`src/rtl/imem_load_pkg.sv`:
```
`default_nettype none
// ============================================================================
// Module  : imem_load_pkg
// Brief   : Shared types and constants for the instruction-memory loader.
// Revision: 1.0 - initial release
// ============================================================================
package imem_load_pkg;

    // Controller states: pass-through, byte gathering, single write, done pulse
    typedef enum logic [1:0] {
        IDLE     = 2'd0,
        ASSEMBLE = 2'd1,
        WRITE    = 2'd2,
        DONE     = 2'd3
    } load_state_t;

    // Returned to the core while it is held; equals the memory fill value
    localparam logic [31:0] NOP_INSTR_DEFAULT = 32'h00000003;

    localparam int BYTES_PER_WORD = 4;

endpackage
`default_nettype wire

```
`src/rtl/imem_load_ctrl_if.sv`:
```
`default_nettype none
// ============================================================================
// Module  : imem_load_ctrl_if
// Brief   : Loader stream, core fetch and memory port signals of the
//           instruction-memory load controller.
// Revision: 1.0 - initial release
// ============================================================================
interface imem_load_ctrl_if;

    logic        load_start;
    logic [15:0] load_len;
    logic        byte_valid;
    logic [7:0]  byte_data;
    logic        byte_ready;
    logic [31:0] fetch_addr;
    logic [31:0] fetch_instr;
    logic        core_hold;
    logic [31:0] mem_addr;
    logic        mem_we;
    logic [31:0] mem_wdata;
    logic [31:0] mem_rdata;
    logic        load_done;
    logic        load_err;

    // Environment side: loader, core and memory
    modport master (
        output load_start, load_len, byte_valid, byte_data, fetch_addr, mem_rdata,
        input  byte_ready, fetch_instr, core_hold, mem_addr, mem_we, mem_wdata,
               load_done, load_err
    );

    // Controller side
    modport slave (
        input  load_start, load_len, byte_valid, byte_data, fetch_addr, mem_rdata,
        output byte_ready, fetch_instr, core_hold, mem_addr, mem_we, mem_wdata,
               load_done, load_err
    );

endinterface
`default_nettype wire

```
`src/rtl/imem_word_packer.sv`:
```
`default_nettype none
// ============================================================================
// Module  : imem_word_packer
// Brief   : Gathers bytes into a little-endian 32-bit word; the first byte
//           lands in bits [7:0].
// Revision: 1.0 - initial release
// ============================================================================
module imem_word_packer
    import imem_load_pkg::*;
(
    input  logic        clk,
    input  logic        rst,
    input  logic        clear,
    input  logic        accept,
    input  logic [7:0]  byte_data,
    output logic [31:0] word,
    output logic        word_full
);

    localparam logic [1:0] LAST_BYTE = 2'(BYTES_PER_WORD - 1);

    logic [1:0]  r_byte_cnt;
    logic [31:0] r_buf;

    // Insert each accepted byte at its lane; the counter wraps to 0 after the 4th
    always_ff @(posedge clk) begin
        if (rst || clear) begin
            r_byte_cnt <= '0;
            r_buf      <= '0;
        end else if (accept) begin
            r_buf[{r_byte_cnt, 3'b000} +: 8] <= byte_data;
            r_byte_cnt                       <= r_byte_cnt + 2'd1;
        end
    end

    // High while the next accepted byte completes the word
    assign word_full = (r_byte_cnt == LAST_BYTE);
    assign word      = r_buf;

endmodule
`default_nettype wire

```
`src/rtl/imem_load_ctrl.sv`:
```
`default_nettype none
// ============================================================================
// Module  : imem_load_ctrl
// Brief   : Shares the instruction-memory address port between core fetch and
//           a byte-stream program loader; holds the core during a load.
// Revision: 1.0 - initial release
// ============================================================================
module imem_load_ctrl
    import imem_load_pkg::*;
#(
    parameter int          MEM_SIZE  = 256,
    parameter logic [31:0] NOP_INSTR = NOP_INSTR_DEFAULT
) (
    input  logic           clk,
    input  logic           rst,
    imem_load_ctrl_if.slave bus
);

    // One extra bit so that a word index equal to MEM_SIZE is representable
    localparam int          IDX_W   = $clog2(MEM_SIZE) + 1;
    localparam logic [16:0] MAX_LEN = 17'(MEM_SIZE);

    load_state_t      r_state;
    load_state_t      w_next_state;
    logic [IDX_W-1:0] r_word_idx;
    logic [IDX_W-1:0] r_len;
    logic [IDX_W-1:0] w_idx_next;
    logic             r_load_done;
    logic             r_load_err;

    logic             w_len_valid;
    logic             w_start_ok;
    logic             w_start_bad;
    logic             w_accept;
    logic             w_word_full;
    logic [31:0]      w_word;

    logic             w_core_hold;
    logic             w_byte_ready;
    logic             w_mem_we;
    logic [31:0]      w_mem_addr;
    logic [31:0]      w_fetch_instr;

    assign w_len_valid = (bus.load_len != 16'd0) && ({1'b0, bus.load_len} <= MAX_LEN);
    assign w_start_ok  = (r_state == IDLE) && bus.load_start && w_len_valid;
    assign w_start_bad = (r_state == IDLE) && bus.load_start && !w_len_valid;
    assign w_accept    = (r_state == ASSEMBLE) && bus.byte_valid;
    assign w_idx_next  = r_word_idx + 1'b1;

    imem_word_packer u_packer (
        .clk       (clk),
        .rst       (rst),
        .clear     (w_start_ok),
        .accept    (w_accept),
        .byte_data (bus.byte_data),
        .word      (w_word),
        .word_full (w_word_full)
    );

    // State register
    always_ff @(posedge clk) begin
        if (rst) begin
            r_state <= IDLE;
        end else begin
            r_state <= w_next_state;
        end
    end

    // Next-state decode and port muxing; in IDLE the core owns the memory port
    always_comb begin
        w_next_state  = r_state;
        w_core_hold   = (r_state != IDLE);
        w_byte_ready  = 1'b0;
        w_mem_we      = 1'b0;
        w_mem_addr    = bus.fetch_addr;
        w_fetch_instr = bus.mem_rdata;
        if (r_state != IDLE) begin
            w_mem_addr    = {{(30 - IDX_W){1'b0}}, r_word_idx, 2'b00};
            w_fetch_instr = NOP_INSTR;
        end
        unique case (r_state)
            IDLE: begin
                if (w_start_ok) w_next_state = ASSEMBLE;
            end
            ASSEMBLE: begin
                w_byte_ready = 1'b1;
                if (w_accept && w_word_full) w_next_state = WRITE;
            end
            WRITE: begin
                // A reset landing on this cycle must not commit the word
                w_mem_we     = !rst;
                w_next_state = (w_idx_next == r_len) ? DONE : ASSEMBLE;
            end
            DONE: begin
                w_next_state = IDLE;
            end
            default: begin
                w_next_state = IDLE;
            end
        endcase
    end

    // Word index, latched length and the registered status pulses
    always_ff @(posedge clk) begin
        if (rst) begin
            r_word_idx  <= '0;
            r_len       <= '0;
            r_load_done <= 1'b0;
            r_load_err  <= 1'b0;
        end else begin
            r_load_done <= (r_state == WRITE) && (w_idx_next == r_len);
            r_load_err  <= w_start_bad;
            if (w_start_ok) begin
                r_len      <= bus.load_len[IDX_W-1:0];
                r_word_idx <= '0;
            end else if (r_state == WRITE) begin
                r_word_idx <= w_idx_next;
            end
        end
    end

    assign bus.core_hold   = w_core_hold;
    assign bus.byte_ready  = w_byte_ready;
    assign bus.mem_we      = w_mem_we;
    assign bus.mem_addr    = w_mem_addr;
    assign bus.mem_wdata   = w_word;
    assign bus.fetch_instr = w_fetch_instr;
    assign bus.load_done   = r_load_done;
    assign bus.load_err    = r_load_err;

endmodule
`default_nettype wire

```
`src/flat_wrapper.sv`:
```
// flat-port wrapper written by rule: the top's interface ports become plain ports
module imem_load_ctrl_flat import imem_load_pkg::*;
#(
    parameter int          MEM_SIZE  = 256,
    parameter logic [31:0] NOP_INSTR = NOP_INSTR_DEFAULT
)
  (clk, rst, bus_load_start, bus_load_len, bus_byte_valid, bus_byte_data, bus_fetch_addr, bus_mem_rdata, bus_byte_ready, bus_fetch_instr, bus_core_hold, bus_mem_addr, bus_mem_we, bus_mem_wdata, bus_load_done, bus_load_err);
  imem_load_ctrl_if bus_i ();
  input  logic clk;
  input  logic rst;
  input wire logic [$bits(bus_i.load_start)-1:0] bus_load_start;
  input wire logic [$bits(bus_i.load_len)-1:0] bus_load_len;
  input wire logic [$bits(bus_i.byte_valid)-1:0] bus_byte_valid;
  input wire logic [$bits(bus_i.byte_data)-1:0] bus_byte_data;
  input wire logic [$bits(bus_i.fetch_addr)-1:0] bus_fetch_addr;
  input wire logic [$bits(bus_i.mem_rdata)-1:0] bus_mem_rdata;
  output wire logic [$bits(bus_i.byte_ready)-1:0] bus_byte_ready;
  output wire logic [$bits(bus_i.fetch_instr)-1:0] bus_fetch_instr;
  output wire logic [$bits(bus_i.core_hold)-1:0] bus_core_hold;
  output wire logic [$bits(bus_i.mem_addr)-1:0] bus_mem_addr;
  output wire logic [$bits(bus_i.mem_we)-1:0] bus_mem_we;
  output wire logic [$bits(bus_i.mem_wdata)-1:0] bus_mem_wdata;
  output wire logic [$bits(bus_i.load_done)-1:0] bus_load_done;
  output wire logic [$bits(bus_i.load_err)-1:0] bus_load_err;
  assign bus_i.load_start = bus_load_start;
  assign bus_i.load_len = bus_load_len;
  assign bus_i.byte_valid = bus_byte_valid;
  assign bus_i.byte_data = bus_byte_data;
  assign bus_i.fetch_addr = bus_fetch_addr;
  assign bus_i.mem_rdata = bus_mem_rdata;
  assign bus_byte_ready = bus_i.byte_ready;
  assign bus_fetch_instr = bus_i.fetch_instr;
  assign bus_core_hold = bus_i.core_hold;
  assign bus_mem_addr = bus_i.mem_addr;
  assign bus_mem_we = bus_i.mem_we;
  assign bus_mem_wdata = bus_i.mem_wdata;
  assign bus_load_done = bus_i.load_done;
  assign bus_load_err = bus_i.load_err;
  imem_load_ctrl #(.MEM_SIZE(MEM_SIZE), .NOP_INSTR(NOP_INSTR)) u_core (.clk(clk), .rst(rst), .bus(bus_i));
endmodule
```
`config.mk`:
```
export PLATFORM = asap7
export DESIGN_NAME = imem_load_ctrl_flat
export DESIGN_NICKNAME = d
export VERILOG_FILES = /design/src/rtl/imem_load_pkg.sv /design/src/rtl/imem_load_ctrl_if.sv /design/src/rtl/imem_word_packer.sv /design/src/rtl/imem_load_ctrl.sv /design/src/flat_wrapper.sv
export SDC_FILE = /design/constraint.sdc
export NUM_CORES = 1
export LEC_CHECK = 0
export BUFFER_PORTS_ARGS = -buffer_cell BUFx2_ASAP7_75t_R
export CORE_ASPECT_RATIO = 0.7
export CORE_MARGIN = 1.5
export CORE_UTILIZATION = 45
export CORNER = WC
export DETAILED_ROUTE_END_ITERATION = 8
export GPL_ROUTABILITY_DRIVEN = 0
export PLACE_DENSITY = 0.78
export SLEW_MARGIN = 20
export SYNTH_ARGS = -nofsm -noshare
export SYNTH_HDL_FRONTEND = slang
export SYNTH_SLANG_ARGS = --single-unit
export TNS_END_PERCENT = 100
```
`constraint.sdc`:
```
# times in ps, capacitances in fF
create_clock -name clk -period 812 [get_ports clk]
set_input_delay 121.8 -clock clk [delete_from_list [all_inputs] [get_ports clk]]
set_output_delay 121.8 -clock clk [all_outputs]
set_load 1 [all_outputs]
```
==> results of run 1 <==
## area by class of cell
| class | instances | area [sq um] |
|---|---|---|
| clock buffer | 8 | 1.04 |
| tap | 64 | 1.87 |
| inverter | 43 | 1.88 |
| timing repair buffer | 196 | 14.3 |
| fill | 578 | 47.6 |
| multi-input combinational | 242 | 24.7 |
| sequential | 56 | 16.4 |
## per-stage QoR
step                      std cells  hold WS, ps  instance area, sq um
after global routing            609         46.5                  60.2
after CTS                       607         46.9                  60.0
after detailed placement        599          122                  58.9
final                           609         47.5                  60.2
after global placement          599          120                  58.9
after floorplan                 416          111                  49.4
## cell usage in the layout (no fill, tap or decap)
cell      Yosys  final
AO21x1       18     18
INVx1        43     43
OR3x1        13     13
OR4x1         8      8
BUFx4f        0      2
BUFx4         0      5
AOI211x1      2      2
NOR2x1        2      2
BUFx2        34    194
AND2x2        4      4
DFFHQNx2      0      2
AOI21x1       1      1
XNOR2x2      11     11
OA211x2      43     43
NOR3x1        1      1
AND3x1       65     65
OR5x1         2      2
BUFx3        33      1
DFFHQNx1     56     54
AOI221x1      1      1
AND5x1        2      2
OAI21x1       6      6
BUFx10        0      2
NAND2x1      41     41
OR2x2         5      5
AND2x4        1      1
XOR2x2        5      5
NAND3x1       1      1
OA21x2       10     10
## how the worst min path moves through the flow
stage,depth (start not counted),slack [ps],endpoint,from
6_report,2,48,u_core.r_state[0],rst
3_5_place_dp,2,122,u_core.r_word_idx[8],u_core.r_word_idx[8]
3_3_place_gp,2,120,u_core.r_word_idx[8],u_core.r_word_idx[8]
5_1_grt,2,46,u_core.r_state[0],rst
2_1_floorplan,2,111,u_core.r_word_idx[8],u_core.r_word_idx[8]
4_1_cts,2,47,u_core.r_state[0],rst
## power by group through the flow
stage | clock, mW | sequential (mW) | combinational [mW]
2_1_floorplan | 0 | 0.0669 | 0.00767
6_report | 0.0375 | 0.0640 | 0.0186
4_1_cts | 0.0380 | 0.0640 | 0.0187
3_5_place_dp | 0 | 0.0669 | 0.0187
5_1_grt | 0.0397 | 0.0640 | 0.0195
3_3_place_gp | 0 | 0.0669 | 0.0185
## flip-flops by register name (all words and copies together), names as in the netlist
name / cells
u_core.u_packer.word: 32
u_core.bus.load_err: 1
u_core.r_word_idx: 9
u_core.r_state: 2
u_core.u_packer.r_byte_cnt: 2
u_core.r_len: 9
u_core.bus.load_done: 1
## cell families (layout without fill, tap and decap cells)
logic type                Yosys count  in the layout  share of synthesized area, %
DFF                                56             56                          33.0
and+or+nand+nor                   145            145                          26.6
xor gates and xnor gates           16             16                          5.19
buffers and inverters             118            247                          17.0
AOI/OAI and AO/OA                  81             81                          18.2
## worst max-delay path, stage by stage, from the launching register on
cell and delay, ps:
DFFHQNx2 158, AND2x2 69, INVx1 57, BUFx4f 56, BUFx3 39, NAND2x1 16, OA21x2 30, BUFx2 30
## per-layer routing
| metal | vias to the layer above | track usage (%) | part of all wire (%) |
|---|---|---|---|
| M7 | - | 0 | 0 |
| M6 | 0 | 0 | 0 |
| M4 | 104 | 5.21 | 14 |
| M5 | 0 | 3.95 | 7.8 |
| M3 | 328 | 15.2 | 43 |
| M2 | 2125 | 16.8 | 35 |
| M1 | 1621 | - | - |
==> run metrics, run 1 <==
IO Pins between 150 and 200; final period utilization 81.6%; initial core utilization between 40% and 50%; CTS root buf BUFx4; Seq pwr share ~53%; Die Height 11.8 microns; DP Wirelength between 1000 and 1500 microns; crit path launch u_core.r_state[0]; hold crit path type primary input to flip-flop; n_diodes 0; max-cap viol count 0; WL M3 556 microns; final net count ~640; f_max between 1.5 and 2 GHz; switching share of power approximately a fifth; Psw between 0.02 and 0.03 mW; pwr dens ~2000 nW/um^2; combinational power share between 10% and 20%; vias in the first global route slightly above 4k; Rows 32; dominant synthesized flop cell DFFHQNx1; RSZ-0062 raised after global routing no; 1st-pass router iterations 4; Die ar. 183 sq um; wire per inst about 2.1 microns; most common cell in the netlist AND3x1; clock skew 5.22 ps; clock latency at the later pin of the worst-skew pair a little over 80 ps; CTS tree built; power after layout around 0.12 mW; Worst Tran Pin Value around 190 ps; drt total wl ~1300 microns; top cell type's share of synthesized area approximately 33%; Avg Synthesized Cell Area approximately 0.12 sq um; ratio of cells with drive above 1 in the final layout between 50 and 60%; endpoints failing setup 0; initial DRC count 119; Worst EP arrival approximately 540 ps; Final ANT Viol Nets 0; CP startpoint kind flip-flop; Final Util between 50% and 60%; most area-consuming cells after synthesis DFFHQNx1, AND3x1, OA211x2, NAND2x1, BUFx3; R2R setup slack around 280 ps; die width 15.5 microns; Clock Power Share between 30% and 40%; CP Capture Type primary output; P_leak about 840 nW; total track usage approximately 8.3%; DRT M2 WL about 460 microns; Gates resized, CTS repair 0; Clock Pin Slew Worst Setup and Hold Paths slightly above 40 ps; clk buf depth 2; clk sinks 56; fin. max-slew vios 0; cell taking the most area after synthesis DFFHQNx1; R2R Path Start u_core.r_state[1]; cell internal pwr between 0.09 and 0.1 mW; routed wire length on M4 183 microns; drt drc 0; total negative slack 0 ps; worst-path fanout max 23; worst rel slew slack between 30% and 40%; core area approximately 110 sq um; Synth cell types 26; ys async rst share 0%; sequential area share after synthesis 33.0%; H-tree depth 2; number of setup buffers added after CTS 0; final worst setup slack approximately 150 ps; hold buffer count at CTS 0; dpl ws around 240 ps; final count of hold timing violations 0; critical path type flip-flop to primary output; port buffer count about 190; syn_nets 508; routed via count approximately 4.2k; vias per std cell 6.86; Syn-to-layout area delta 21.7%; worst vdd ir ~920 uV; aggregate global routing overflow 0; CTS Buf Count 5; final critical-path required period 663 ps; pin count of the biggest net entering global routing 41; first-pass GRT wire length 2000 microns; #FFs+latches synth between 50 and 60; worst setup path end bus_mem_addr[3]; synthesized area a little under 50 sq um; R2R depth 5; most frequent cells after synthesis AND3x1, DFFHQNx1, INVx1, OA211x2, NAND2x1; CP required 690 ps; status finished clean; Reg-to-Reg End u_core.u_packer.word[2]; Post-Synthesis Cells between 400 and 500; synth warn 1
Power figures use the tool's default switching activity.
==> inputs of run 2 (changes only) <==
- clock period: 812 -> 684 ps (I/O delays scaled with it)
==> run metrics, run 2 (synthesized netlist as in run 1, its figures left out) <==
status finished clean; Die ar. 183 sq um; Psw between 0.03 and 0.04 mW; routed via count 4091; DP Wirelength slightly above 1000 microns; H-tree depth 2; CTS Buf Count 5; Clock Power Share ~34%; Final ANT Viol Nets 0; leading cell type in the layout, fill and taps excluded BUFx2; dpl ws 198 ps; die width roughly 16 microns; drt drc 0; hold buffer count at CTS 0; P_leak ~850 nW; clk buf depth 2; number of setup buffers added after CTS 0; power after layout ~0.15 mW; n_diodes 0; Rows 32; Worst Tran Pin Value 209 ps; vias in the first global route 3909; total negative slack 0 ps; CTS tree built; clk sinks 56; IO Pins a little under 200; final period utilization around 82%; Syn-to-layout area delta 22.2%; max-cap viol count 0; initial core utilization between 40% and 50%; wire per inst 2.10 microns; Die Height 11.8 microns; drt total wl 1280 microns; initial DRC count 82; 1st-pass router iterations 4; pwr dens roughly 2400 nW/um^2; RSZ-0062 raised after global routing no; port buffer count between 150 and 200; combinational power share between 10% and 20%; Worst EP arrival around 460 ps; core area roughly 110 sq um; fin. max-slew vios 0; vias per std cell 6.72; ratio of cells with drive above 1 in the final layout between 50 and 60%; cell internal pwr 0.116 mW; total track usage just over 8%; aggregate global routing overflow 0; final worst setup slack between 100 and 150 ps; first-pass GRT wire length a little under 2000 microns; R2R depth 5; CTS root buf BUFx4; Hold Path Cell Cnt 2; final count of hold timing violations 0; f_max 1.78 GHz; worst rel slew slack 34.8%; endpoints failing setup 0; hold crit path type primary input to flip-flop; most frequent cells in the layout BUFx2, AND3x1, DFFHQNx1, INVx1, OA211x2; final net count 637; Final Util about 56%; CP required 581 ps; CP startpoint kind flip-flop; switching share of power a little over a fifth; worst-path fanout max 9; clock latency at the later pin of the worst-skew pair about 83 ps; pin count of the biggest net entering global routing 57; clock skew 5.07 ps; worst vdd ir 1130 uV; final critical-path required period between 500 and 600 ps; Seq pwr share 51.4%; CP Capture Type primary output; max FFs per register 32; Gates resized, CTS repair 0; Clock Pin Slew Worst Setup and Hold Paths 43 ps; critical path type flip-flop to primary output
[run 2: cell count changes in the layout (fill, tap and decap cells not counted)]
cell / change
BUFx2: -1
BUFx24: +1
BUFx3: +1
BUFx10: -1
[run 2: critical path, cell delays in order, from the launching register on]
cell and delay (ps):
DFFHQNx2 119, AND2x2 55, INVx1 40, BUFx4f 49, BUFx4f 39, NAND2x1 15
OA21x2 28, BUFx2 30
[run 2: worst paths after layout]
kind                   startpoint                   end  slack, ps
min reg2reg  u_core.r_word_idx[8]  u_core.r_word_idx[8]        118
min                           rst     u_core.r_state[0]         26
max reg2reg  u_core.r_word_idx[1]  u_core.r_word_idx[7]        195
max             u_core.r_state[0]       bus_mem_addr[3]        121
[run 2: metrics by stage]
stage | cells | hold slack (ps) | area (sq um)
3_5_place_dp | 600 | 118 | 59.0
2_1_floorplan | 416 | 95.6 | 49.4
6_report | 609 | 26.4 | 60.4
4_1_cts | 607 | 25.7 | 60.2
5_1_grt | 609 | 23.3 | 60.4
3_3_place_gp | 600 | 116 | 59.0
[run 2: per-layer routing]
layer / track usage, % / routed length, microns
M2: 16.2 / 441
M6: 0 / 0
M4: 5.51 / 202
M5: 4.16 / 108
M7: 0 / 0
M3: 14.1 / 526
[run 2: layout make-up]
type	instances	area [sq um]
fillers	570	47.4
multi-input cells	242	24.7
flip-flops and latches	56	16.4
repair buffers	197	14.5
inverters	43	1.88
well taps	64	1.87
clock buffers	7	1.15
[run 2: power groups by stage]
stage / sequential (mW) / clock (mW) / combinational, mW
finish: 0.0760 / 0.0498 / 0.0220
global route: 0.0760 / 0.0523 / 0.0230
CTS: 0.0760 / 0.0503 / 0.0221
detailed placement: 0.0794 / 0 / 0.0220
global placement: 0.0794 / 0 / 0.0219
floorplan: 0.0794 / 0 / 0.00898
==> inputs of run 3 (changes only) <==
- CORE_UTILIZATION: 45 -> 43
- clock period: 684 -> 500 ps (I/O delays scaled with it)
==> run metrics, run 3 (synthesized netlist as in run 1, its figures left out) <==
status finished clean; 1st-pass router iterations 4; CP peak stage delay around 100 ps; hold crit path type primary input to flip-flop; endpoints failing setup 0; CP delay by family, top buffers and inverters; drt total wl 1290 microns; Clock Pin Slew Worst Setup and Hold Paths 46 ps; drt drc 0; final worst setup slack 18.4 ps; vias in the first global route between 3k and 4k; CTS tree built; register area around 16 sq um; total negative slack 0 ps; final period utilization a little over nine tenths; final net count 647; CTS Buf Count 5; final critical-path required period 482 ps; port buffer count 192; Rows 32; crit-path cells BUFx4 > AND3x1 > AO21x1 > BUFx2; routed via count slightly above 4k; H-tree depth 2; die width around 16 microns; CP max stage cell DFFHQNx2; CP startpoint kind flip-flop; RSZ-0062 raised after global routing no; max FFs per register 32; total track usage a little under 8%; vias per std cell 6.62; clk sinks 56; Die Height 12.0 microns; leading cell type in the layout, fill and taps excluded BUFx2; Fillers just under 600; initial DRC count between 100 and 150; dpl ws around 47 ps; P_leak between 800 and 900 nW; Worst Tran Pin Value approximately 170 ps; DP Wirelength between 1000 and 1500 microns; Syn-to-layout area delta 23.8%; first-pass GRT wire length about 1900 microns; wire per inst ~2.1 microns; worst-path fanout max 55; core area about 110 sq um; critical path type flip-flop to primary output; initial core utilization between 40% and 50%; pin count of the biggest net entering global routing 56; footprint of the multi-input gates approximately 25 sq um; ratio of cells with drive above 1 in the final layout 53.2%; final count of hold timing violations 0; pwr dens between 3000 and 4000 nW/um^2; worst vdd ir 1530 uV; n_diodes 0; most frequent cells in the layout BUFx2, AND3x1, DFFHQNx1, INVx1, OA211x2; f_max about 2.1 GHz; Final ANT Viol Nets 0; clk buf depth 2; CTS root buf BUFx4; Buf/Inv on CP 2; IO Pins just under 200; clock latency at the later pin of the worst-skew pair 85 ps; worst rel slew slack between 40% and 50%; aggregate global routing overflow 0; fin. max-slew vios 0; CP required between 400 and 500 ps; clock skew ~5.5 ps; Worst EP arrival between 400 and 500 ps; CP Capture Type primary output; Die ar. between 150 and 200 sq um; power after layout between 0.2 and 0.25 mW; max-cap viol count 0
-- run 3: what timing repair did --
action,CTS,global route
gates resized for setup,1,2
setup endpoints to repair,1,11
hold buffers,1,0
pin swaps,0,0
endpoints found under the hold margin,1,0
setup buffers,0,4
-- run 3: cell type report --
cell class | count | area share (%)
Clock buffer | 7 | 1.88
Timing Repair Buffer | 207 | 24.8
Clock inverter | 1 | 0.119
Tap cell | 64 | 3.05
Sequential cell | 56 | 26.7
Inverter | 43 | 3.07
Multi-Input combinational cell | 242 | 40.3
-- run 3: report_power, final --
part | switching [mW] | internal, mW | leakage [nW]
sequential | 0.0000799 | 0.104 | 141
combinational | 0.0107 | 0.0184 | 695
clock | 0.0329 | 0.0372 | 23.5
-- run 3: per-layer routing --
| layer | track usage (%) | routed length (microns) | vias up |
|---|---|---|---|
| M1 | - | - | 1643 |
| M5 | 3.69 | 108 | 0 |
| M3 | 14.1 | 530 | 328 |
| M7 | 0 | 0 | - |
| M4 | 5.74 | 207 | 106 |
| M2 | 15.4 | 439 | 2030 |
| M6 | 0 | 0 | 0 |
-- run 3: final timing paths --
path              slack, ps                  from  cells past startpoint              endpoint
setup / recovery         18     u_core.r_state[0]                      4       bus_mem_addr[2]
hold / removal           18        bus_load_start                      2   u_core.bus.load_err
setup reg to reg         75     u_core.r_state[1]                      6  u_core.r_word_idx[7]
hold reg to reg         118  u_core.r_word_idx[8]                      2  u_core.r_word_idx[8]
-- run 3: metrics by stage --
| stage | util (%) | area [sq um] | std cells | hold slack (ps) |
|---|---|---|---|---|
| 6_report | 55.3 | 61.2 | 620 | 17.7 |
| 5_1_grt | 55.3 | 61.2 | 620 | 16.4 |
| 4_1_cts | 55.0 | 60.9 | 616 | 18.4 |
| 3_5_place_dp | 53.9 | 59.5 | 607 | 95.7 |
| 3_3_place_gp | 53.9 | 59.5 | 607 | 97.2 |
| 2_1_floorplan | - | 49.4 | 416 | 68.0 |
